This run uses the IHP SG13G2 PDK with a modified .lib file. The gates' delay, capacitance and power values were changed, so the results differ from those of the original IHP SG13G2. The other PDK files (.lef, .gds, wire RC) are unchanged.

### src/rtl/cache_controller_param_if.sv
// CPU/array/memory bundle for cache_controller_param; slave = controller, master = cache array + CPU + memory side.
// Widths follow the controller's TAG_W/INDEX_W/BLOCK_W/COUNT_W parameters.
interface cache_controller_param_if #(
    parameter int TAG_W   = 3,
    parameter int INDEX_W = 3,
    parameter int BLOCK_W = 32,
    parameter int COUNT_W = 16
);
    localparam int ADDR_W = TAG_W + INDEX_W;

    logic               read;
    logic               write;
    logic               hit;
    logic               dirty;
    logic [TAG_W-1:0]   req_tag;
    logic [INDEX_W-1:0] req_index;
    logic [TAG_W-1:0]   victim_tag;
    logic [BLOCK_W-1:0] victim_data;
    logic               busywait;
    logic               mem_read;
    logic               mem_write;
    logic [ADDR_W-1:0]  mem_address;
    logic [BLOCK_W-1:0] mem_writedata;
    logic [BLOCK_W-1:0] mem_readdata;
    logic               mem_busywait;
    logic               fill_en;
    logic [TAG_W-1:0]   fill_tag;
    logic [INDEX_W-1:0] fill_index;
    logic [BLOCK_W-1:0] fill_data;
    logic               clear_counters;
    logic [COUNT_W-1:0] hit_count;
    logic [COUNT_W-1:0] miss_count;
    logic [COUNT_W-1:0] wb_count;

    modport slave (
        input  read, write, hit, dirty, req_tag, req_index, victim_tag, victim_data,
        input  mem_readdata, mem_busywait, clear_counters,
        output busywait, mem_read, mem_write, mem_address, mem_writedata,
        output fill_en, fill_tag, fill_index, fill_data, hit_count, miss_count, wb_count
    );

    modport master (
        output read, write, hit, dirty, req_tag, req_index, victim_tag, victim_data,
        output mem_readdata, mem_busywait, clear_counters,
        input  busywait, mem_read, mem_write, mem_address, mem_writedata,
        input  fill_en, fill_tag, fill_index, fill_data, hit_count, miss_count, wb_count
    );
endinterface

### src/rtl/cache_controller_param.sv
// Write-back/write-allocate cache controller: miss costs WRITE_BACK(>=2, dirty only) + MEM_READ(>=2) + FILL(1) cycles.
// Stalls the CPU via busywait (combinational on a miss in IDLE); waits on mem_busywait busy-then-free handshakes.
module cache_controller_param #(
    parameter int TAG_W   = 3,
    parameter int INDEX_W = 3,
    parameter int BLOCK_W = 32,
    parameter int COUNT_W = 16
) (
    input logic                    clock,
    input logic                    reset,
    cache_controller_param_if.slave bus
);
    localparam int ADDR_W = TAG_W + INDEX_W;

    typedef enum logic [1:0] {
        IDLE       = 2'd0,
        WRITE_BACK = 2'd1,
        MEM_READ   = 2'd2,
        FILL       = 2'd3
    } state_t;

    state_t state, state_next;

    logic [TAG_W-1:0]   req_tag_r;
    logic [INDEX_W-1:0] req_index_r;
    logic [TAG_W-1:0]   victim_tag_r;
    logic [BLOCK_W-1:0] victim_data_r;
    logic               seen_busy;
    logic               refill_pending;
    logic [BLOCK_W-1:0] fill_data_r;
    logic [TAG_W-1:0]   fill_tag_r;
    logic [INDEX_W-1:0] fill_index_r;
    logic [COUNT_W-1:0] hit_cnt, miss_cnt, wb_cnt;

    logic               access, miss, done, mem_phase;
    logic               busywait_c, mem_read_c, mem_write_c, fill_en_c;
    logic [ADDR_W-1:0]  mem_address_c;
    logic [BLOCK_W-1:0] mem_writedata_c;
    logic               hit_inc, miss_inc, wb_inc;

    assign access    = bus.read | bus.write;
    assign miss      = access & ~bus.hit;
    // Completion needs a busy period first, so a stale free cycle at entry is ignored.
    assign done      = seen_busy & ~bus.mem_busywait;
    assign mem_phase = (state == WRITE_BACK) || (state == MEM_READ);

    always_ff @(posedge clock or posedge reset) begin
        if (reset) state <= IDLE;
        else       state <= state_next;
    end

    always_comb begin
        state_next      = state;
        busywait_c      = 1'b0;
        mem_read_c      = 1'b0;
        mem_write_c     = 1'b0;
        mem_address_c   = '0;
        mem_writedata_c = '0;
        fill_en_c       = 1'b0;
        case (state)
            IDLE: begin
                busywait_c = miss;
                if (miss) state_next = bus.dirty ? WRITE_BACK : MEM_READ;
            end
            WRITE_BACK: begin
                busywait_c      = 1'b1;
                mem_write_c     = 1'b1;
                mem_address_c   = {victim_tag_r, req_index_r};
                mem_writedata_c = victim_data_r;
                if (done) state_next = MEM_READ;
            end
            MEM_READ: begin
                busywait_c    = 1'b1;
                mem_read_c    = 1'b1;
                mem_address_c = {req_tag_r, req_index_r};
                if (done) state_next = FILL;
            end
            FILL: begin
                busywait_c = 1'b1;
                fill_en_c  = 1'b1;
                state_next = IDLE;
            end
            default: state_next = IDLE;
        endcase
    end

    always_ff @(posedge clock or posedge reset) begin
        if (reset) begin
            req_tag_r      <= '0;
            req_index_r    <= '0;
            victim_tag_r   <= '0;
            victim_data_r  <= '0;
            seen_busy      <= 1'b0;
            refill_pending <= 1'b0;
            fill_data_r    <= '0;
            fill_tag_r     <= '0;
            fill_index_r   <= '0;
        end else begin
            if (state == IDLE && miss) begin
                req_tag_r     <= bus.req_tag;
                req_index_r   <= bus.req_index;
                victim_tag_r  <= bus.victim_tag;
                victim_data_r <= bus.victim_data;
            end
            if (mem_phase && state_next == state) seen_busy <= seen_busy | bus.mem_busywait;
            else                                  seen_busy <= 1'b0;
            if (state == MEM_READ && done) begin
                fill_data_r  <= bus.mem_readdata;
                fill_tag_r   <= req_tag_r;
                fill_index_r <= req_index_r;
            end
            if (state == FILL)                         refill_pending <= 1'b1;
            else if (state == IDLE && access && bus.hit) refill_pending <= 1'b0;
        end
    end

    assign hit_inc  = (state == IDLE) && access && bus.hit && !refill_pending;
    assign miss_inc = (state == IDLE) && miss;
    assign wb_inc   = (state == WRITE_BACK) && done;

    always_ff @(posedge clock or posedge reset) begin
        if (reset) begin
            hit_cnt  <= '0;
            miss_cnt <= '0;
            wb_cnt   <= '0;
        end else if (bus.clear_counters) begin
            hit_cnt  <= '0;
            miss_cnt <= '0;
            wb_cnt   <= '0;
        end else begin
            if (hit_inc  && hit_cnt  != {COUNT_W{1'b1}}) hit_cnt  <= hit_cnt  + COUNT_W'(1);
            if (miss_inc && miss_cnt != {COUNT_W{1'b1}}) miss_cnt <= miss_cnt + COUNT_W'(1);
            if (wb_inc   && wb_cnt   != {COUNT_W{1'b1}}) wb_cnt   <= wb_cnt   + COUNT_W'(1);
        end
    end

    // The IDLE stall is combinational on CPU inputs, so reset must mask it directly.
    assign bus.busywait      = busywait_c & ~reset;
    assign bus.mem_read      = mem_read_c;
    assign bus.mem_write     = mem_write_c;
    assign bus.mem_address   = mem_address_c;
    assign bus.mem_writedata = mem_writedata_c;
    assign bus.fill_en       = fill_en_c;
    assign bus.fill_tag      = fill_tag_r;
    assign bus.fill_index    = fill_index_r;
    assign bus.fill_data     = fill_data_r;
    assign bus.hit_count     = hit_cnt;
    assign bus.miss_count    = miss_cnt;
    assign bus.wb_count      = wb_cnt;
endmodule

### src/flat_wrapper.sv
// flat-port wrapper written by rule: the top's interface ports become plain ports
module cache_controller_param_flat 
#(
    parameter int TAG_W   = 3,
    parameter int INDEX_W = 3,
    parameter int BLOCK_W = 32,
    parameter int COUNT_W = 16
)
  (clock, reset, bus_read, bus_write, bus_hit, bus_dirty, bus_req_tag, bus_req_index, bus_victim_tag, bus_victim_data, bus_mem_readdata, bus_mem_busywait, bus_clear_counters, bus_busywait, bus_mem_read, bus_mem_write, bus_mem_address, bus_mem_writedata, bus_fill_en, bus_fill_tag, bus_fill_index, bus_fill_data, bus_hit_count, bus_miss_count, bus_wb_count);
  cache_controller_param_if #(.TAG_W(TAG_W), .INDEX_W(INDEX_W), .BLOCK_W(BLOCK_W), .COUNT_W(COUNT_W)) bus_i ();
  input logic clock;
  input logic reset;
  input wire logic [$bits(bus_i.read)-1:0] bus_read;
  input wire logic [$bits(bus_i.write)-1:0] bus_write;
  input wire logic [$bits(bus_i.hit)-1:0] bus_hit;
  input wire logic [$bits(bus_i.dirty)-1:0] bus_dirty;
  input wire logic [$bits(bus_i.req_tag)-1:0] bus_req_tag;
  input wire logic [$bits(bus_i.req_index)-1:0] bus_req_index;
  input wire logic [$bits(bus_i.victim_tag)-1:0] bus_victim_tag;
  input wire logic [$bits(bus_i.victim_data)-1:0] bus_victim_data;
  input wire logic [$bits(bus_i.mem_readdata)-1:0] bus_mem_readdata;
  input wire logic [$bits(bus_i.mem_busywait)-1:0] bus_mem_busywait;
  input wire logic [$bits(bus_i.clear_counters)-1:0] bus_clear_counters;
  output wire logic [$bits(bus_i.busywait)-1:0] bus_busywait;
  output wire logic [$bits(bus_i.mem_read)-1:0] bus_mem_read;
  output wire logic [$bits(bus_i.mem_write)-1:0] bus_mem_write;
  output wire logic [$bits(bus_i.mem_address)-1:0] bus_mem_address;
  output wire logic [$bits(bus_i.mem_writedata)-1:0] bus_mem_writedata;
  output wire logic [$bits(bus_i.fill_en)-1:0] bus_fill_en;
  output wire logic [$bits(bus_i.fill_tag)-1:0] bus_fill_tag;
  output wire logic [$bits(bus_i.fill_index)-1:0] bus_fill_index;
  output wire logic [$bits(bus_i.fill_data)-1:0] bus_fill_data;
  output wire logic [$bits(bus_i.hit_count)-1:0] bus_hit_count;
  output wire logic [$bits(bus_i.miss_count)-1:0] bus_miss_count;
  output wire logic [$bits(bus_i.wb_count)-1:0] bus_wb_count;
  assign bus_i.read = bus_read;
  assign bus_i.write = bus_write;
  assign bus_i.hit = bus_hit;
  assign bus_i.dirty = bus_dirty;
  assign bus_i.req_tag = bus_req_tag;
  assign bus_i.req_index = bus_req_index;
  assign bus_i.victim_tag = bus_victim_tag;
  assign bus_i.victim_data = bus_victim_data;
  assign bus_i.mem_readdata = bus_mem_readdata;
  assign bus_i.mem_busywait = bus_mem_busywait;
  assign bus_i.clear_counters = bus_clear_counters;
  assign bus_busywait = bus_i.busywait;
  assign bus_mem_read = bus_i.mem_read;
  assign bus_mem_write = bus_i.mem_write;
  assign bus_mem_address = bus_i.mem_address;
  assign bus_mem_writedata = bus_i.mem_writedata;
  assign bus_fill_en = bus_i.fill_en;
  assign bus_fill_tag = bus_i.fill_tag;
  assign bus_fill_index = bus_i.fill_index;
  assign bus_fill_data = bus_i.fill_data;
  assign bus_hit_count = bus_i.hit_count;
  assign bus_miss_count = bus_i.miss_count;
  assign bus_wb_count = bus_i.wb_count;
  cache_controller_param #(.TAG_W(TAG_W), .INDEX_W(INDEX_W), .BLOCK_W(BLOCK_W), .COUNT_W(COUNT_W)) u_core (.clock(clock), .reset(reset), .bus(bus_i));
endmodule
### config.mk
export PLATFORM = ihp-sg13g2
export DESIGN_NAME = cache_controller_param_flat
export DESIGN_NICKNAME = d
export VERILOG_FILES = /design/src/rtl/cache_controller_param_if.sv /design/src/rtl/cache_controller_param.sv /design/src/flat_wrapper.sv
export SDC_FILE = /design/constraint.sdc
export NUM_CORES = 1
export LEC_CHECK = 0
export BUFFER_PORTS_ARGS = -buffer_cell sg13g2_buf_4
export CAP_MARGIN = 40
export CELL_PAD_IN_SITES_DETAIL_PLACEMENT = 1
export CELL_PAD_IN_SITES_GLOBAL_PLACEMENT = 1
export CORE_MARGIN = 25
export CORE_UTILIZATION = 42
export CTS_BUF_LIST = sg13g2_buf_2 sg13g2_buf_4 sg13g2_buf_8
export CTS_CLUSTER_SIZE = 6
export DETAILED_ROUTE_END_ITERATION = 8
export GPL_TIMING_DRIVEN = 0
export LIB_FILES = /design/modified/sg13g2_stdcell_typ_1p20V_25C.lib
export PLACE_DENSITY_LB_ADDON = 0.1
export SLEW_MARGIN = 20
export SYNTH_ARGS = -nofsm -noshare
export SYNTH_HDL_FRONTEND = slang
export SYNTH_SLANG_ARGS = --single-unit
### constraint.sdc
create_clock -name clock -period 4.5 [get_ports clock]
set_clock_uncertainty 0.05 [all_clocks]
set_input_delay 0.45 -clock clock [delete_from_list [all_inputs] [get_ports clock]]
set_output_delay 0.45 -clock clock [all_outputs]
set_load 0.01 [all_outputs]
### ihp-sg13g2_excerpts/config.mk
# Excerpt of ihp-sg13g2/config.mk
# A value set with ?= is a default, which the design's own settings replace.
export DONT_USE_CELLS += \
sg13g2_lgcp_1 \
sg13g2_sighold \
sg13g2_slgcp_1 \
sg13g2_dfrbp_2
export MIN_ROUTING_LAYER    ?= Metal2
export MAX_ROUTING_LAYER    ?= Metal5
### ihp-sg13g2_excerpts/tech.lef
# Excerpt of ihp-sg13g2/lef/sg13g2_tech.lef
LAYER Metal2
  TYPE ROUTING ;
  DIRECTION VERTICAL ;
  PITCH 0.48 ;
  WIDTH 0.20 ;
END Metal2
LAYER Metal3
  TYPE ROUTING ;
  DIRECTION HORIZONTAL ;
  PITCH 0.42 ;
  WIDTH 0.20 ;
END Metal3
LAYER Metal4
  TYPE ROUTING ;
  DIRECTION VERTICAL ;
  PITCH 0.48 ;
  WIDTH 0.20 ;
END Metal4
LAYER Metal5
  TYPE ROUTING ;
  DIRECTION HORIZONTAL ;
  PITCH 0.42 ;
  WIDTH 0.20 ;
END Metal5
# Excerpt of ihp-sg13g2/lef/sg13g2_stdcell.lef
SITE CoreSite
  CLASS CORE ;
  SIZE 0.48 BY 3.78 ;
END CoreSite
### ihp-sg13g2_excerpts/setRC.tcl
# Excerpt of ihp-sg13g2/setRC.tcl
# kohm/um and pF/um, for estimates until the routed wires are extracted.
set_layer_rc -layer Metal2 -resistance 2.53519E-03 -capacitance 1.69121E-04
set_layer_rc -layer Metal3 -resistance 1.54329E-03 -capacitance 1.82832E-04
set_layer_rc -layer Metal4 -resistance 6.31424E-04 -capacitance 1.66454E-04
set_layer_rc -layer Metal5 -resistance 6.84051E-04 -capacitance 8.57431E-05
set_wire_rc -signal -resistance 2.07259E-03 -capacitance 1.73072E-04
set_wire_rc -clock -resistance 2.48603E-03 -capacitance 1.44812E-04
### ihp-sg13g2_excerpts/modified/cells.lib
/* modified .lib: these are not the original PDK's values */
/* Excerpt of the modified library that the flow read. Cells: for some kinds of gate, the type with
   the most instances after synthesis of run 1. Some cells of the worst setup path after layout of
   run 1 are included. Some of that path's arcs have their delay table, with only the index points
   near the path's slews and loads. The other tables are samples, cut to their first index points.
   Other cells, attributes and tables are omitted. */
/* /design/modified/sg13g2_stdcell_typ_1p20V_25C.lib (modified) */
library (sg13g2_stdcell_typ_1p20V_25C) {
  delay_model : table_lookup;
  capacitive_load_unit (1,pf);
  leakage_power_unit : "1pW";
  time_unit : "1ns";
  voltage_unit : "1V";
  nom_voltage : 1.2;
  power_lut_template (POWER_7x7ds1) {
    variable_1 : input_transition_time;
    variable_2 : total_output_net_capacitance;
  }
  lu_table_template (TIMING_DELAY_7x7ds1) {
    variable_1 : input_net_transition;
    variable_2 : total_output_net_capacitance;
  }
  power_lut_template (passive_POWER_7x1ds1) {
    variable_1 : input_transition_time;
  }
  cell (sg13g2_a21oi_1) {
    area : 9.072;
    cell_leakage_power : 83.5682;
    pin (Y) {
      direction : "output";
      function : "!((A1*A2)+B1)";
      timing () {
        related_pin : "A1";
        timing_sense : negative_unate;
        timing_type : combinational;
        cell_rise (TIMING_DELAY_7x7ds1) {
          index_1 ("0.0186, 0.0966");
          index_2 ("0.001, 0.0234");
          values ( \
            "0.0398737, 0.151898", \
            "0.0617506, 0.179488" \
          );
        }
      }
    }
    pin (A1) {
      direction : "input";
      capacitance : 0.00349615;
      rise_capacitance : 0.00346367;
      fall_capacitance : 0.00352863;
    }
    pin (A2) {
      direction : "input";
      capacitance : 0.00353741;
      rise_capacitance : 0.00359115;
      fall_capacitance : 0.00348367;
    }
    pin (B1) {
      direction : "input";
      capacitance : 0.00333882;
      rise_capacitance : 0.00342061;
      fall_capacitance : 0.00325704;
    }
  }
  cell (sg13g2_and2_1) {
    area : 9.072;
    cell_leakage_power : 74.3094;
    pin (X) {
      direction : "output";
      function : "(A*B)";
      timing () {
        related_pin : "B";
        timing_sense : positive_unate;
        timing_type : combinational;
        cell_rise (TIMING_DELAY_7x7ds1) {
          index_1 ("0.0966, 0.174, 0.3294, 0.6408");
          index_2 ("0.001, 0.0234");
          values ( \
            "0.100764, 0.1697", \
            "0.121631, 0.191753", \
            "0.151731, 0.224352", \
            "0.192946, 0.273226" \
          );
        }
      }
      internal_power () {
        related_pin : "B";
        rise_power (POWER_7x7ds1) {
          index_1 ("0.0186, 0.0966");
          index_2 ("0.001, 0.0234, 0.039");
          values ( \
            "0.00985339, 0.0103609, 0.0103638", \
            "0.00954252, 0.00999682, 0.0101183" \
          );
        }
      }
    }
    pin (A) {
      direction : "input";
      capacitance : 0.00254256;
      rise_capacitance : 0.00254437;
      fall_capacitance : 0.00254074;
    }
    pin (B) {
      direction : "input";
      capacitance : 0.00253612;
      rise_capacitance : 0.0025895;
      fall_capacitance : 0.00248274;
    }
  }
  cell (sg13g2_buf_1) {
    area : 7.2576;
    cell_leakage_power : 82.7377;
    pin (X) {
      direction : "output";
      function : "A";
    }
    pin (A) {
      direction : "input";
      capacitance : 0.00294241;
      rise_capacitance : 0.00298055;
      fall_capacitance : 0.00290427;
    }
  }
  cell (sg13g2_buf_4) {
    area : 14.5152;
    pin (X) {
      direction : "output";
      function : "A";
      timing () {
        related_pin : "A";
        timing_sense : positive_unate;
        timing_type : combinational;
        cell_rise (TIMING_DELAY_7x7ds1) {
          index_1 ("0.0186, 0.0966");
          index_2 ("0.001, 0.0936");
          values ( \
            "0.0814921, 0.168443", \
            "0.129446, 0.217757" \
          );
        }
      }
    }
    pin (A) {
      direction : "input";
      capacitance : 0.00481279;
      rise_capacitance : 0.00501696;
      fall_capacitance : 0.00460864;
    }
  }
  cell (sg13g2_dfrbpq_1) {
    area : 48.9888;
    cell_leakage_power : 367.572;
    pin (Q) {
      direction : "output";
      function : "IQ";
      timing () {
        related_pin : "CLK";
        timing_sense : non_unate;
        timing_type : rising_edge;
        cell_rise (TIMING_DELAY_7x7ds1) {
          index_1 ("0.0186, 0.0966");
          index_2 ("0.0234, 0.039, 0.0648");
          values ( \
            "0.279161, 0.333739, 0.424295", \
            "0.327225, 0.381949, 0.472054" \
          );
        }
      }
    }
    pin (CLK) {
      direction : "input";
      capacitance : 0.00324053;
      rise_capacitance : 0.00347414;
      fall_capacitance : 0.00296797;
      internal_power () {
        rise_power (passive_POWER_7x1ds1) {
          index_1 ("0.0186, 0.0966, 0.174");
          values ( \
            "0.0151341, 0.0146049, 0.0146411" \
          );
        }
      }
    }
    pin (D) {
      direction : "input";
      capacitance : 0.00166096;
      rise_capacitance : 0.00164915;
      fall_capacitance : 0.00167277;
    }
    pin (RESET_B) {
      direction : "input";
      capacitance : 0.00595139;
      rise_capacitance : 0.00596301;
      fall_capacitance : 0.0059417;
    }
    ff (IQ,IQN) {
      clear : "RESET_B'";
      clocked_on : "CLK";
      next_state : "D";
    }
  }
  cell (sg13g2_inv_1) {
    area : 5.4432;
    cell_leakage_power : 43.4722;
    pin (Y) {
      direction : "output";
      function : "!(A)";
      timing () {
        related_pin : "A";
        timing_sense : negative_unate;
        timing_type : combinational;
        cell_rise (TIMING_DELAY_7x7ds1) {
          index_1 ("0.0966, 0.174");
          index_2 ("0.001, 0.0234");
          values ( \
            "0.0362484, 0.115915", \
            "0.045008, 0.146537" \
          );
        }
      }
    }
    pin (A) {
      direction : "input";
      capacitance : 0.00283878;
      rise_capacitance : 0.00289001;
      fall_capacitance : 0.00278755;
    }
  }
  cell (sg13g2_mux2_1) {
    area : 18.144;
    cell_leakage_power : 162.584;
    pin (X) {
      direction : "output";
      function : "(!S*A0)+(S*A1)";
      timing () {
        related_pin : "A0";
        timing_sense : positive_unate;
        timing_type : combinational;
        cell_rise (TIMING_DELAY_7x7ds1) {
          index_1 ("0.0186, 0.0966");
          index_2 ("0.001, 0.0234");
          values ( \
            "0.0692086, 0.131073", \
            "0.100319, 0.162475" \
          );
        }
      }
      internal_power () {
        related_pin : "S";
        rise_power (POWER_7x7ds1) {
          index_1 ("0.0186, 0.0966, 0.174");
          index_2 ("0.001, 0.0234");
          values ( \
            "0.0084414, 0.00879535", \
            "0.00835645, 0.00869246", \
            "0.00832743, 0.0085976" \
          );
        }
      }
    }
    pin (A0) {
      direction : "input";
      capacitance : 0.00333666;
      rise_capacitance : 0.00338761;
      fall_capacitance : 0.0032857;
    }
    pin (A1) {
      direction : "input";
      capacitance : 0.00346153;
      rise_capacitance : 0.00351228;
      fall_capacitance : 0.00341078;
    }
    pin (S) {
      direction : "input";
      capacitance : 0.00606037;
      rise_capacitance : 0.00611591;
      fall_capacitance : 0.00600484;
    }
  }
  cell (sg13g2_nand2b_1) {
    area : 9.072;
    pin (Y) {
      direction : "output";
      function : "!(!A_N*B)";
      timing () {
        related_pin : "B";
        timing_sense : negative_unate;
        timing_type : combinational;
        cell_fall (TIMING_DELAY_7x7ds1) {
          index_1 ("0.0966, 0.174, 0.3294");
          index_2 ("0.001, 0.0234");
          values ( \
            "0.051382, 0.141091", \
            "0.0633578, 0.167018", \
            "0.0789663, 0.209807" \
          );
        }
      }
    }
    pin (A_N) {
      direction : "input";
      capacitance : 0.00230945;
      rise_capacitance : 0.00234026;
      fall_capacitance : 0.00227863;
    }
    pin (B) {
      direction : "input";
      capacitance : 0.00311613;
      rise_capacitance : 0.00323802;
      fall_capacitance : 0.00299425;
    }
  }
  cell (sg13g2_nand4_1) {
    area : 10.8864;
    cell_leakage_power : 81.4989;
    pin (Y) {
      direction : "output";
      function : "!(A*B*C*D)";
    }
    pin (A) {
      direction : "input";
      capacitance : 0.00295716;
      rise_capacitance : 0.00298954;
      fall_capacitance : 0.00292477;
    }
    pin (B) {
      direction : "input";
      capacitance : 0.00310065;
      rise_capacitance : 0.00320019;
      fall_capacitance : 0.0030011;
    }
    pin (C) {
      direction : "input";
      capacitance : 0.00311994;
      rise_capacitance : 0.00323257;
      fall_capacitance : 0.00300731;
    }
    pin (D) {
      direction : "input";
      capacitance : 0.00308932;
      rise_capacitance : 0.00321491;
      fall_capacitance : 0.00296374;
    }
  }
  cell (sg13g2_nor2_1) {
    area : 7.2576;
    cell_leakage_power : 59.7049;
    pin (Y) {
      direction : "output";
      function : "!(A+B)";
      timing () {
        related_pin : "A";
        timing_sense : negative_unate;
        timing_type : combinational;
        cell_rise (TIMING_DELAY_7x7ds1) {
          index_1 ("0.0186, 0.0966");
          index_2 ("0.001, 0.0234");
          values ( \
            "0.0671166, 0.276667", \
            "0.104977, 0.326464" \
          );
        }
      }
    }
    pin (A) {
      direction : "input";
      capacitance : 0.00352719;
      rise_capacitance : 0.00349413;
      fall_capacitance : 0.00356025;
    }
    pin (B) {
      direction : "input";
      capacitance : 0.00338611;
      rise_capacitance : 0.00347161;
      fall_capacitance : 0.00330059;
    }
  }
  cell (sg13g2_o21ai_1) {
    area : 9.072;
    cell_leakage_power : 117.775;
    pin (Y) {
      direction : "output";
      function : "!((A1+A2)*B1)";
      timing () {
        related_pin : "A1";
        timing_sense : negative_unate;
        timing_type : combinational;
        cell_rise (TIMING_DELAY_7x7ds1) {
          index_1 ("0.0186, 0.0966, 0.174");
          index_2 ("0.001, 0.0234");
          values ( \
            "0.0561469, 0.187847", \
            "0.0800926, 0.215067", \
            "0.0956626, 0.238363" \
          );
        }
      }
    }
    pin (A1) {
      direction : "input";
      capacitance : 0.00401214;
      rise_capacitance : 0.00412237;
      fall_capacitance : 0.00390191;
    }
    pin (A2) {
      direction : "input";
      capacitance : 0.00397531;
      rise_capacitance : 0.00419777;
      fall_capacitance : 0.00375286;
    }
    pin (B1) {
      direction : "input";
      capacitance : 0.00381946;
      rise_capacitance : 0.00392655;
      fall_capacitance : 0.00371237;
    }
  }
  cell (sg13g2_or3_1) {
    area : 12.7008;
    cell_leakage_power : 114.608;
    pin (X) {
      direction : "output";
      function : "(A+B+C)";
      timing () {
        related_pin : "A";
        timing_sense : positive_unate;
        timing_type : combinational;
        cell_rise (TIMING_DELAY_7x7ds1) {
          index_1 ("0.0186, 0.0966, 0.174");
          index_2 ("0.001, 0.0234, 0.039");
          values ( \
            "0.0910245, 0.186398, 0.248029", \
            "0.148673, 0.244603, 0.306177", \
            "0.187867, 0.285336, 0.346857" \
          );
        }
      }
    }
    pin (A) {
      direction : "input";
      capacitance : 0.00256829;
      rise_capacitance : 0.00257876;
      fall_capacitance : 0.00255782;
    }
    pin (B) {
      direction : "input";
      capacitance : 0.00250235;
      rise_capacitance : 0.00253874;
      fall_capacitance : 0.00246597;
    }
    pin (C) {
      direction : "input";
      capacitance : 0.00237905;
      rise_capacitance : 0.0024744;
      fall_capacitance : 0.00228371;
    }
  }
  cell (sg13g2_xnor2_1) {
    area : 14.5152;
    cell_leakage_power : 153.866;
    pin (Y) {
      direction : "output";
      function : "!(A^B)";
      timing () {
        related_pin : "A";
        timing_sense : non_unate;
        timing_type : combinational;
        cell_rise (TIMING_DELAY_7x7ds1) {
          index_1 ("0.0186, 0.0966");
          index_2 ("0.001, 0.0234, 0.039");
          values ( \
            "0.0674512, 0.231155, 0.34267", \
            "0.101603, 0.271043, 0.38301" \
          );
        }
      }
    }
    pin (A) {
      direction : "input";
      capacitance : 0.00719589;
      rise_capacitance : 0.00723837;
      fall_capacitance : 0.00715341;
    }
    pin (B) {
      direction : "input";
      capacitance : 0.00651304;
      rise_capacitance : 0.0065403;
      fall_capacitance : 0.00648577;
    }
  }
}
Results with the modified .lib:
==> After elaboration in Yosys (flattened, before gate mapping) <==
Cells that the tools add are included.
{ "totals": {"inputBits": 81, "out_inout_bits": 128, "reg_bits": 131} }
{ "op_classes": {"reduce_logical": 18, "bitwise": 8, "n_eq_ne": 7, "n_mux": 20, "addsub": 3} }
{ "op_table": {"columns": ["operator", "count"], "rows": [
  ["two-way mux 16 bit", 6],
  ["adder 16 x 1 -> 16 bit, second input constant", 3],
  ["!= test 16 bit, second input constant", 3],
  ["two-way mux 32 bit", 1],
  ["one-hot mux 6 bit (2 select lines)", 1],
  ["logical AND 1 bit", 10],
  ["two-way mux 2 bit", 4],
  ["one-hot mux 2 bit (4 select lines)", 1],
  ["nonzero test 2 bit", 4],
  ["two-way mux 1 bit", 6],
  ["== test 2 bit, second input constant", 2],
  ["AND 1 bit", 3],
  ["NOT 1 bit", 3],
  ["OR reduction 3 bit", 1],
  ["== test 2 x 1 -> 1 bit, second input constant", 1],
  ["== test 2 bit", 1],
  ["zero test 2 bit", 1],
  ["bitwise OR 1 bit", 2],
  ["one-hot mux 1 bit (2 select lines)", 1],
  ["zero test 1 bit", 1],
  ["logical OR 1 bit", 1]
]} }

==> Logic depth before layout (Yosys ltp) <==
Gate-level depths: netlist of run 1.
{ "logic_depth": {"depth_word": 7, "ltp_mapped": 8} }

==> Least setup slack after synthesis of run 1 <==
OpenSTA, ideal clock, no wires.
{ "synth_path": {"path_type": "input -> register", "from": "in bus_mem_busywait", "to": "reg u_core.wb_cnt[6], in the netlist u_core.bus.wb_count[6]", "required_time_ns": 4.298, "path_slack_ns": 2.837, "stages": 6, "setup_time_ns": 0.152, "t_arrival_ns": 1.461, "path_buffers": 1, "path_cell_list": "nand2b_1 > or3_1 > buf_2 > nor2_1 > and3_1 > mux2_1"} }
{ "synth_via": {"elab_chain_len": 5} }
{ "synth_lines": {"columns": ["element", "line_no", "text"], "rows": [
  ["start: declaration", "flat_wrapper.sv:22", "input wire logic [$bits(bus_i.mem_busywait)-1:0] bus_mem_busywait;"],
  ["NOT 1 bit", "cache_controller_param.sv:44", "assign done = seen_busy & ~bus.mem_busywait;"],
  ["AND 1 bit", "cache_controller_param.sv:44", null],
  ["logical AND 1 bit", "cache_controller_param.sv:119", "assign wb_inc = (state == WRITE_BACK) && done;"],
  ["logical AND 1 bit", "cache_controller_param.sv:133", "if (wb_inc && wb_cnt != {COUNT_W{1'b1}}) wb_cnt <= wb_cnt + COUNT_W'(1);"],
  ["nonzero test 2 bit (no line)", null, null],
  ["end signal: assignment", "cache_controller_param.sv:133", null],
  ["end: declaration", "cache_controller_param.sv:33", "logic [COUNT_W-1:0] hit_cnt, miss_cnt, wb_cnt;"]
]} }
No other way between the ends.
A chain may end at the register's enable or synchronous reset.

==> Worst setup path in the final report of run 1 <==
{ "layout_path": {"from": "reg u_core.state[0]", "to": "out bus_mem_writedata[18]"} }
{ "layout_via": {"elab_chain_len": 2} }
{ "layout_lines": {"columns": ["element", "line_no", "text"], "rows": [
  ["start: declaration", "cache_controller_param.sv:22", "state_t state, state_next;"],
  ["start signal: assignment", "cache_controller_param.sv:49", "else state <= state_next;"],
  ["== test 2 x 1 -> 1 bit", "cache_controller_param.sv:60", "case (state)"],
  ["two-way mux 32 bit", "cache_controller_param.sv:60", null],
  ["end: declaration", "flat_wrapper.sv:28", "output wire logic [$bits(bus_i.mem_writedata)-1:0] bus_mem_writedata;"]
]} }
No other way between the ends.

==> The excerpt's cells in the synthesized netlist of run 1 <==
{ "synth_cells_by_type": {"columns": ["cell", "count", "area_um2"], "rows": [
  ["dfrbpq_1", 131, 6417.5],
  ["mux2_1", 82, 1487.8],
  ["and2_1", 47, 426.4],
  ["nor2_1", 38, 275.8],
  ["a21oi_1", 22, 199.6],
  ["buf_1", 18, 130.6],
  ["nand4_1", 17, 185.1],
  ["inv_1", 17, 92.5],
  ["o21ai_1", 11, 99.8],
  ["xnor2_1", 7, 101.6],
  ["nand2b_1", 6, 54.4],
  ["or3_1", 3, 38.1],
  ["buf_4", 1, 14.5],
  ["other types (18)", 119, 1326.2],
  ["all cells", 519, 10850.0]
]} }

==> Slew, load and delay along the final worst setup path of run 1 <==
Extracted parasitics: loads include the wires, and delays are computed at the effective capacitance, not at the whole load.
{ "layout_launch": {"path_type": "register -> output", "launch_clk_at_ns": 0.3816} }
{ "layout_arcs": {"columns": ["cell", "arc", "edges", "input_wire_delay_ns", "input_transition_ns", "fanout", "load_pF", "arc_delay_ns"], "rows": [
  ["dfrbpq_1", "CLK->Q", "rise->rise", 0.0000, 0.0291, 6, 0.0313, 0.3132],
  ["nand2b_1", "B->Y", "rise->fall", 0.0002, 0.1668, 1, 0.0050, 0.0804],
  ["buf_1", "A->X", "fall->fall", 0.0000, 0.0482, 5, 0.0273, 0.1489],
  ["inv_1", "A->Y", "fall->rise", 0.0003, 0.1042, 3, 0.0140, 0.0847],
  ["buf_1", "A->X", "rise->rise", 0.0001, 0.0713, 8, 0.0470, 0.2344],
  ["buf_1", "A->X", "rise->rise", 0.0004, 0.2258, 3, 0.0266, 0.2184],
  ["buf_1", "A->X", "rise->rise", 0.0005, 0.1327, 8, 0.0431, 0.2457],
  ["and2_1", "B->X", "rise->rise", 0.0011, 0.2077, 1, 0.0091, 0.1537],
  ["buf_4", "A->X", "rise->rise", 0.0002, 0.0516, 1, 0.0157, 0.1156]
]} }
{ "layout_capture": {"t_arrival_ns": 1.9796, "required_time_ns": 4.0000, "path_slack_ns": 2.0204} }

Results with the modified .lib:
==> results of run 1 <==
per-stage QoR:
stage	cells	utilization, %	area [um2]	hold WS, ns
2_1_floorplan	519	-	10900	0.292
3_3_place_gp	727	54.7	13900	0.303
3_5_place_dp	769	55.9	14200	0.307
4_1_cts	821	60.5	15400	0.168
5_1_grt	821	60.5	15400	0.159
6_report	821	60.5	15400	0.189
cell usage after synthesis (6+ instances only):
| master | instances |
|---|---|
| sg13g2_dfrbpq_1 | 131 |
| sg13g2_nand4_1 | 17 |
| sg13g2_a21oi_1 | 22 |
| sg13g2_o21ai_1 | 11 |
| sg13g2_nand2b_1 | 6 |
| sg13g2_and2_1 | 47 |
| sg13g2_and4_1 | 11 |
| sg13g2_nor2b_1 | 12 |
| sg13g2_buf_1 | 18 |
| sg13g2_and3_1 | 11 |
| sg13g2_xnor2_1 | 7 |
| sg13g2_buf_2 | 9 |
| sg13g2_nor2_1 | 38 |
| sg13g2_inv_1 | 17 |
| sg13g2_mux2_1 | 82 |
| sg13g2_nand3_1 | 13 |
| sg13g2_nor3_1 | 20 |
| sg13g2_nand2_1 | 11 |
kinds of logic (layout without fill, tap and decap cells):
logic type	Yosys count	count (layout)	synth area share [%]
mux	82	82	13.7
simple gates	208	208	18.9
compound gates	41	41	3.69
xor+xnor	12	12	1.61
flops	131	131	59.1
buf+inv	45	347	2.94
per-layer routing:
layer   share of wire [%]  wire (um)  global-route usage, %
Metal2                 56      16200                   21.9
Metal3                 44      12700                   13.5
Metal4               0.30         86                      0
Metal5              0.055         16                      0
flip-flops by register name, indices dropped and copies added, names as in the netlist:
register               flops
u_core.refill_pending      1
u_core.bus.fill_index      3
u_core.bus.fill_data      32
u_core.victim_tag_r        3
u_core.req_tag_r           3
u_core.req_index_r         3
u_core.bus.wb_count       16
u_core.bus.miss_count     16
u_core.seen_busy           1
u_core.bus.fill_tag        3
u_core.bus.hit_count      16
u_core.state               2
u_core.victim_data_r      32
worst max-delay path by stage:
stage                                    end       startpoint  slack [ns]
floorplan            u_core.bus.fill_data[0]            reset        1.25
global placement    u_core.victim_data_r[21]            reset        0.37
detailed placement   u_core.bus.fill_data[3]  u_core.state[1]        2.10
CTS                    bus_mem_writedata[18]  u_core.state[0]        1.98
global route           bus_mem_writedata[18]  u_core.state[0]        1.84
finish                 bus_mem_writedata[18]  u_core.state[0]        2.02
worst max-delay path, stage by stage (launching register included):
cell and delay, ns:
sg13g2_dfrbpq_1 0.31, sg13g2_nand2b_1 0.08, sg13g2_buf_1 0.15, sg13g2_inv_1 0.08, sg13g2_buf_1 0.23, sg13g2_buf_1 0.22, sg13g2_buf_1 0.25, sg13g2_and2_1 0.15
sg13g2_buf_4 0.12
final cells by class:
cell class | count | area [um2]
plain buffers | 28 | 227
flip-flops and latches | 131 | 6420
fillers | 1520 | 10000
inverters | 17 | 92.5
multi-input cells | 343 | 4110
clock buffers | 52 | 1180
repair buffers | 250 | 3320
power breakdown:
| part | switching, W | total [W] | internal, W |
|---|---|---|---|
| registers | 0.000160 | 0.00302 | 0.00286 |
| clock network | 0.000442 | 0.00148 | 0.00104 |
| logic | 0.000394 | 0.00105 | 0.000654 |
==> results.txt, run 1 <==
----------------------------------------------------
[Synth]
  Post-Synthesis Mean Instance Area ... ~21 um2
  Share of the synthesized area in the top cell type ... about three fifths
  Cell area after synthesis ... 10900 um2
  Total of warnings raised by yosys ... 1
  Flip-flop and latch count after synthesis ... around 130
  Largest area contributor in the netlist ... sg13g2_dfrbpq_1
  Top cells by area in the synthesized netlist ... sg13g2_dfrbpq_1 (59%), sg13g2_mux2_1 (14%), sg13g2_and2_1 (3.9%)
  Synthesized netlist cell count ... 519
  Prevailing post-synth register cell ... sg13g2_dfrbpq_1
  Post-synth cell types ... 31
  Synthesized net count ... 600
  Sequential element share of the synthesized area ... 59.1%

[Timing]
  Min setup slack post-route ... just over 2 ns
  Setup repair after global routing missed its margin ... no
  # setup viols final ... 0
  Tmin final ... about 2.5 ns
  Final Hold Vio Count ... 0
  Final period utilization ... between 50% and 60%
  Worst slew slack as a fraction of its limit ... 81.3%
  Number of pins exceeding their max-slew limit in the final report ... 0
  Fin Setup TNS ... 0 ns
  Least-Margin Pin Slew ... 0.468 ns
  Maximum achievable frequency ... between 400 and 500 MHz
  Max-fanout violation count ... 1

[Worst setup path]
  Type of the worst setup path ... reg -> out
  Endpoint class of the critical path ... output port
  Worst EP arrival ... roughly 2.0 ns
  Startpoint of the most critical register-to-register path ... u_core.state[1]
  Worst R2R End ... u_core.bus.fill_data[8]
  Worst-case reg-to-reg path depth ... 8
  CP Data Required Time ... around 4.0 ns
  Flop-to-flop setup slack ... 2.16 ns
  Biggest fanout along the worst timing path ... 8
  Critical Path Start Type ... register

[Route]
  Count of unresolved DRC violations after routing ... 0
  Final ANT Viol Nets ... 0
  Via count ... about 4900
  Detailed-router iteration count before antenna repair ... 4
  Total detailed-routing wirelength ... ~29000 um
  Routed wirelength normalized by instance count ... 35.3 um
  Routed via count divided by cell count ... 5.96
  Number of violations reported at the end of detailed-routing iteration 0 ... roughly 200

[Global routing]
  Global Route Usage Sum ... between 8 and 9%
  Maximum number of pins on one net before global-route repair ... 17
  Final global-route overflow total ... 0
  Antenna violations before repair ... 0
  Vias in the first global route ... 5456
  Wire length of the first global-routing pass ... 42800 um

[Clocking]
  Clock-pin slew of the registers on the worst-case setup and hold paths ... about 0.03 ns
  CTS tree ... done
  CTS hold repair buffers ... 0
  Clock latency reported for the late side of the worst-skew pair ... roughly 0.38 ns
  Count of buffers added by post-CTS timing repair for setup ... 0
  CTS resizes ... 0
  H-Tree Depth ... 5
  TritonCTS Buffers ... a little under 50
  Clk root buf ... sg13g2_buf_8
  Clock Sinks ... approximately 130
  Maximum clock path buffer count ... 3

[Worst hold path]
  Worst hold path startpoint ... bus_mem_busywait
  Depth of the worst hold-timing path ... 2
  Worst Hold Path EP ... u_core.seen_busy
  Hold WC Path Type ... in -> reg

[Power and ir drop]
  Pwr dens ... ~360 nW/um2
  Final Total Pwr ... approximately 0.0056 W
  Worst IR drop on VDD ... 0.00888 V
  Leakage power ... a little over 600 nW

[Final layout]
  Fin nets ... between 900 and 1000
  Diode count ... 0
  Synthesis-to-finish area growth ... 41.5%
  Highest-count cells in the layout ignoring fill and taps ... sg13g2_buf_4 (209), sg13g2_dfrbpq_1 (131), sg13g2_mux2_1 (82)
  Share of cells above drive strength 1 ... roughly a third
  Commonest non-fill, non-tap cell in the layout ... sg13g2_buf_4

[Placed design]
  Number of port buffers ... approximately 210
  Setup slack after placement ... between 2 and 2.5 ns
  HPWL after DPL ... 23200 um
  Gp weighted congestion ... 0.574

[Die]
  Initial Util ... a little over two fifths
  Horizontal die dimension ... between 200 and 250 um
  I/O pins ... 209
  Placement Rows ... 42
  Die span in y ... approximately 210 um
  Core region area ... 25400 um2
  # Taps ... 0
  Total die area ... approximately 44000 um2

[Job]
  Max-cap check violation count ... 0

[Run status]
  Status ... finished, violations left
  Violated checks ... max-fanout violations

----------------------------------------------------
Power figures use the tool's default switching activity.
==> run 2: changes to the inputs <==
- clock period: 4.5 -> 2.47 ns (I/O delays scaled with it)
Results with the modified .lib:
==> run 2 against run 1 <==
  * Largest cell class unchanged
  * Sequential share of layout area fell by 2.9 points
  * Global-route usage rose by 0.87 points
  * The flow still finishes with violations (max-fanout violations)
  * Critical endpoint is now u_core.bus.fill_data[4]
  * Core utilization rose by 4.5 points
  * Final cell count rose by 8.4%
==> results.txt, run 2 (synthesis gave the netlist of run 1 again) <==
----------------------------------------------------
[Clocking]
  CTS tree ... done
  Clock-pin slew of the registers on the worst-case setup and hold paths ... 0.03 ns (about the same)
  Maximum clock path buffer count ... 3 (unchanged)
  H-Tree Depth ... 5 (unchanged)
  Clock latency reported for the late side of the worst-skew pair ... 0.39 ns (about the same)
  Clock Sinks ... 131 (unchanged)
  Clk root buf ... sg13g2_buf_8
  TritonCTS Buffers ... 49 (unchanged)

[Global routing]
  Global Route Usage Sum ... 9.48% (+0.87 points)
  Maximum number of pins on one net before global-route repair ... 17 (unchanged)
  Antenna violations before repair ... 0 (unchanged)
  Wire length of the first global-routing pass ... 47200 um (+10%)
  Vias in the first global route ... 5795 (+6.2%)
  Final global-route overflow total ... 0 (unchanged)

[Final layout]
  Highest-count cells in the layout ignoring fill and taps ... sg13g2_buf_4 (209), sg13g2_dfrbpq_1 (131), sg13g2_mux2_1 (82)
  Diode count ... 0 (unchanged)
  Commonest non-fill, non-tap cell in the layout ... sg13g2_buf_4
  Final design area excluding fillers ... 16500 um2 (+7.4%)
  Fin nets ... 970 (+7.7%)
  Synthesis-to-finish area growth ... 52.0%
  Share of cells above drive strength 1 ... 32.0% (-2.4 points)

[Worst setup path]
  Number of logic stages on the critical path including buffering ... 9 (+1)
  Startpoint of the most critical register-to-register path ... u_core.state[1]
  CP Data Required Time ... 2.65 ns (-1.35 ns)
  List of cells traversed by the critical path ... dlygate4sd3_1, buf_4, nand2b_1, nor2_2, buf_4, buf_1, buf_2, buf_1, mux2_1
  Endpoint class of the critical path ... register
  Worst R2R End ... u_core.bus.fill_data[4]
  Critical Path Start Type ... input port
  Biggest fanout along the worst timing path ... 8 (unchanged)
  Worst EP arrival ... 2.43 ns (+0.45 ns)
  Flop-to-flop setup slack ... 0.26 ns (-1.90 ns)
  Longest individual stage delay on the worst path ... 0.45 ns (+0.14 ns)
  Critical path buffers and inverters ... 6 (unchanged)
  Cell type of the slowest stage on the worst timing path ... sg13g2_dlygate4sd3_1
  Worst-case reg-to-reg path depth ... 8 (unchanged)
  Type of the worst setup path ... in -> reg
  Launch point of the critical path ... bus_mem_busywait
  Crit-path leading delay family ... buffers and inverters

[Run status]
  Status ... finished, violations left
  Violated checks ... max-fanout violations

[Die]
  Placement Rows ... 42 (unchanged)
  Die span in y ... 211 um (unchanged)
  # Taps ... 0 (unchanged)
  Horizontal die dimension ... 211 um (unchanged)
  Core region area ... 25400 um2 (unchanged)
  I/O pins ... 209 (unchanged)
  Initial Util ... 42.8% (unchanged)
  Total die area ... 44400 um2 (unchanged)

[Route]
  Total detailed-routing wirelength ... 32200 um (+11%)
  Via count ... 5280 (+7.9%)
  Final ANT Viol Nets ... 0 (unchanged)
  Count of unresolved DRC violations after routing ... 0 (unchanged)
  Routed via count divided by cell count ... 5.93 (-0.44%)
  Number of violations reported at the end of detailed-routing iteration 0 ... 231 (+18%)
  Routed wirelength normalized by instance count ... 36.2 um (+2.6%)
  Detailed-router iteration count before antenna repair ... 4 (unchanged)

[Placed design]
  HPWL after DPL ... 23100 um (-0.49%)
  Gp weighted congestion ... 0.568 (-1.0%)
  Placement Cell Area ... 14200 um2 (about the same)
  Number of port buffers ... 208 (unchanged)
  Setup slack after placement ... 0.0649 ns (-2.03 ns)

[Timing]
  Tmin final ... around 2.2 ns
  Min setup slack post-route ... 0.223 ns (-1.80 ns)
  Least-Margin Pin Slew ... 0.441 ns (-0.0269 ns)
  Worst slew slack as a fraction of its limit ... 82.4% (+1.1 points)
  Max-fanout violation count ... 1 (unchanged)
  Maximum achievable frequency ... ~450 MHz
  Setup repair after global routing missed its margin ... no
  # setup viols final ... 0 (unchanged)
  Number of pins exceeding their max-slew limit in the final report ... 0 (unchanged)
  Fin Setup TNS ... 0 ns (unchanged)
  Final period utilization ... between 90% and 100%
  Final Hold Vio Count ... 0 (unchanged)

[Worst hold path]
  Worst hold path startpoint ... bus_mem_readdata[17]
  Worst Hold Path EP ... u_core.bus.fill_data[17]
  Depth of the worst hold-timing path ... 2 (unchanged)
  Hold WC Path Type ... in -> reg

[Power and ir drop]
  Worst IR drop on VDD ... 0.00928 V (+4.6%)
  Pwr dens ... 625 nW/um2 (+73%)
  Leakage power ... 547 nW (-10%)

[Job]
  Max-cap check violation count ... 0 (unchanged)

----------------------------------------------------
[run 2: changes by cell type in the layout (fill, tap and decap cells not counted), sizes merged]
cell and delta:
dlygate4sd3 +69
[run 2: final cells by class]
class                      count  area (um2)
fill                        1477        8890
sequential                   131        6420
timing repair buffer         319        4450
multi-input combinational    343        4110
clock buffer                  52        1180
buffer                        28         227
inverter                      17        94.3
[run 2: per-layer routing]
| layer | wire length (um) | part of all wire (%) | up-vias | GRT usage [%] |
|---|---|---|---|---|
| Metal2 | 18100 | 56 | 2569 | 24.7 |
| Metal4 | 390 | 1.2 | 0 | 0 |
| Metal1 | - | - | 2664 | - |
| Metal5 | 0 | 0 | - | 0 |
| Metal3 | 13700 | 42 | 47 | 14.3 |
[run 2: what timing repair did]
action                                 4_1_cts  5_1_grt
endpoints found under the hold margin       61        8
hold buffers                                61        8
setup endpoints to repair                    0       10
gates resized for setup                      0        1
setup buffers                                0        1
[run 2: metrics by stage]
stage                     utilization (%)  hold WS (ns)  total power (W)  cells
final                                65.0        0.0239           0.0103    890
after global routing                 65.0     -0.000446           0.0106    890
after CTS                            64.4      0.000524           0.0103    881
after detailed placement             55.8         0.306          0.00747    768
after global placement               54.7         0.303          0.00737    727
after floorplan                         -         0.283          0.00626    519
[run 2: power by group]
group	switching (W)	total (W)	internal [W]
combinational	0.000785	0.00206	0.00127
clock	0.000827	0.00273	0.00190
sequential	0.000316	0.00553	0.00521
[run 2: worst max path at each step]
stage                                    end  slack (ns)
floorplan            u_core.bus.fill_data[0]        0.64
global placement    u_core.victim_data_r[22]        0.12
detailed placement   u_core.bus.fill_data[3]        0.06
CTS                  u_core.bus.fill_data[1]        0.05
global route           bus_mem_writedata[14]        0.08
finish               u_core.bus.fill_data[4]        0.22
==> run 3: changes to the inputs <==
- CTS_BUF_LIST: sg13g2_buf_2 sg13g2_buf_4 sg13g2_buf_8 -> not set
- SLEW_MARGIN: 20 -> 25
Results with the modified .lib:
==> run 3 against run 2 <==
  * The flow still finishes with violations (max-fanout violations)
  * Die area is the same
  * Core utilization grew 1.8 points
  * Design area grew 2.7%
  * Clock power up 27%
  * Sequential share of layout area shrank 1.0 points
==> results.txt, run 3 (synthesis gave the netlist of run 1 again) <==
----------------------------------------------------
[Run status]
  Status ... finished, violations left
  Violated checks ... max-fanout violations

[Placed design]
  Setup slack after placement ... 0.0649 ns (unchanged)
  Number of port buffers ... 208 (unchanged)
  Gp weighted congestion ... 0.568 (unchanged)
  HPWL after DPL ... 23100 um (unchanged)

[Final layout]
  Share of cells above drive strength 1 ... 31.9% (-0.10 points)
  Commonest non-fill, non-tap cell in the layout ... sg13g2_buf_4
  Final-layout fill cell count ... 1425 (-3.5%)
  Fin nets ... 976 (+0.62%)
  Synthesis-to-finish area growth ... 56.1%
  Highest-count cells in the layout ignoring fill and taps ... sg13g2_buf_4 (209), sg13g2_dfrbpq_1 (131), sg13g2_mux2_1 (82)
  Diode count ... 0 (unchanged)

[Global routing]
  Final global-route overflow total ... 0 (unchanged)
  Maximum number of pins on one net before global-route repair ... 17 (unchanged)
  Antenna violations before repair ... 0 (unchanged)
  Wire length of the first global-routing pass ... 49500 um (+4.8%)
  Global Route Usage Sum ... 10.0% (+0.55 points)
  Vias in the first global route ... 5970 (+3.0%)

[Timing]
  Worst slew slack as a fraction of its limit ... 82.0% (-0.38 points)
  Fin Setup TNS ... 0 ns (unchanged)
  Final period utilization ... 92.7% (+1.8 points)
  Setup repair after global routing missed its margin ... no
  Least-Margin Pin Slew ... 0.451 ns (+0.00959 ns)
  # setup viols final ... 0 (unchanged)
  Number of pins exceeding their max-slew limit in the final report ... 0 (unchanged)
  Min setup slack post-route ... 0.180 ns (-0.0437 ns)
  Maximum achievable frequency ... 437 MHz (-1.9%)
  Final Hold Vio Count ... 0 (unchanged)
  Tmin final ... 2.29 ns (+0.0437 ns)
  Max-fanout violation count ... 1 (unchanged)

[Die]
  I/O pins ... 209 (unchanged)
  Horizontal die dimension ... 211 um (unchanged)
  # Taps ... 0 (unchanged)
  Total die area ... 44400 um2 (unchanged)
  Die span in y ... 211 um (unchanged)
  Placement Rows ... 42 (unchanged)
  Core region area ... 25400 um2 (unchanged)
  Initial Util ... 42.8% (unchanged)

[Worst setup path]
  Flop-to-flop setup slack ... 0.20 ns (-0.06 ns)
  CP Data Required Time ... 2.17 ns (-0.48 ns)
  Longest individual stage delay on the worst path ... 0.31 ns (-0.14 ns)
  Startpoint of the most critical register-to-register path ... u_core.state[1]
  List of cells traversed by the critical path ... nand2b_1, buf_1, inv_1, buf_2, buf_1, buf_1, and2_1, buf_4
  Crit-path leading delay family ... buffers and inverters
  Endpoint class of the critical path ... output port
  Dominant cell type by count on the critical path ... sg13g2_buf_1
  Biggest fanout along the worst timing path ... 8 (unchanged)
  Type of the worst setup path ... reg -> out
  Critical Path Start Type ... register
  Worst R2R End ... u_core.bus.fill_data[1]
  Cell type of the slowest stage on the worst timing path ... sg13g2_dfrbpq_1
  Critical path buffers and inverters ... 6 (unchanged)
  Worst EP arrival ... 1.99 ns (-0.44 ns)
  Worst-case reg-to-reg path depth ... 8 (unchanged)

[Route]
  Metal4 WL post-DR ... 498 um (+28%)
  Final ANT Viol Nets ... 0 (unchanged)
  Routed via count divided by cell count ... 6.03 (+1.6%)
  Detailed-routing wirelength on Metal2 ... 19200 um (+5.6%)
  Count of unresolved DRC violations after routing ... 0 (unchanged)
  Metal3 WL ... 13900 um (+1.6%)
  Routed wirelength normalized by instance count ... 37.4 um (+3.5%)
  Number of violations reported at the end of detailed-routing iteration 0 ... 265 (+15%)
  Total detailed-routing wirelength ... 33600 um (+4.2%)
  Via count ... 5402 (+2.3%)
  Detailed-router iteration count before antenna repair ... 4 (unchanged)

[Clocking]
  Clock-pin slew of the registers on the worst-case setup and hold paths ... 0.03 ns (about the same)
  Clock latency reported for the late side of the worst-skew pair ... 0.48 ns (+0.09 ns)
  Clk root buf ... sg13g2_buf_8
  Maximum clock path buffer count ... 3 (unchanged)
  TritonCTS Buffers ... 49 (unchanged)
  Clock Sinks ... 131 (unchanged)
  H-Tree Depth ... 5 (unchanged)
  CTS tree ... done

[Worst hold path]
  Depth of the worst hold-timing path ... 4 (+2)
  Worst hold path startpoint ... bus_clear_counters
  Hold WC Path Type ... in -> reg
  Worst Hold Path EP ... u_core.bus.wb_count[0]

[Job]
  Max-cap check violation count ... 0 (unchanged)

[Power and ir drop]
  Leakage power ... 535 nW (-2.3%)
  Worst IR drop on VDD ... 0.0159 V (+71%)
  Pwr dens ... 655 nW/um2 (+4.7%)

----------------------------------------------------
## run 3: cell count changes in the layout (fill, tap and decap cells not counted)
cell / change
sg13g2_buf_2: +1
sg13g2_dlygate4sd3_1: +6
sg13g2_buf_1: -1
sg13g2_buf_8: -16
sg13g2_buf_16: +16
## run 3: layout make-up
type | instances | area, um2 | share of cell area [%]
sequential | 131 | 6420 | 37.9
multi-input combinational | 343 | 4110 | 24.3
buffer | 28 | 227 | 1.34
timing repair buffer | 325 | 4550 | 26.9
inverter | 17 | 94.3 | 0.557
clock buffer | 52 | 1530 | 9.04
## run 3: worst max-delay path by stage
stage,startpoint,depth (start not counted),slack (ns),end
2_1_floorplan,reset,1,0.64,u_core.bus.fill_data[0]
6_report,u_core.state[0],8,0.18,bus_mem_writedata[26]
4_1_cts,u_core.state[1],8,0.05,u_core.bus.fill_data[1]
3_5_place_dp,u_core.state[1],8,0.06,u_core.bus.fill_data[3]
5_1_grt,u_core.state[0],8,0.03,bus_mem_writedata[4]
3_3_place_gp,reset,2,0.12,u_core.victim_data_r[22]
## run 3: tightest hold or removal path, delay by kind of cell
kind | cells | cell delay (ns)
compound gates | 1 | 0.05
buf+inv | 2 | 0.17
simple gates | 1 | 0.05
## run 3: per-layer routing
layer   global-route usage (%)  vias to the layer above  share of wire, %
Metal1                       -                     2680                 -
Metal2                    26.4                     2662                57
Metal5                       0                        -                 0
Metal3                    14.6                       60                41
Metal4                   0.422                        0               1.5
## run 3: stage by stage
step | instance area, um2 | util, % | power (W) | cells | hold WS [ns]
after floorplan | 10900 | - | 0.00626 | 519 | 0.283
after global placement | 13900 | 54.7 | 0.00737 | 727 | 0.303
after detailed placement | 14200 | 55.8 | 0.00747 | 768 | 0.306
after CTS | 16900 | 66.7 | 0.0110 | 895 | 0.0240
after global routing | 16900 | 66.7 | 0.0114 | 896 | 0.0355
final | 16900 | 66.7 | 0.0111 | 896 | 0.0385
## run 3: where the power goes
group | switching, W | internal, W
combinational | 0.000805 | 0.00128
clock | 0.000943 | 0.00252
sequential | 0.000330 | 0.00521
total | 0.00208 | 0.00902
## run 3: what timing repair did
item / 4_1_cts / 5_1_grt
setup buffers: 0 / 1
hold buffers: 75 / 0
endpoints found under the hold margin: 76 / 0
gates resized for setup: 0 / 2
endpoints found under the setup margin: 0 / 31
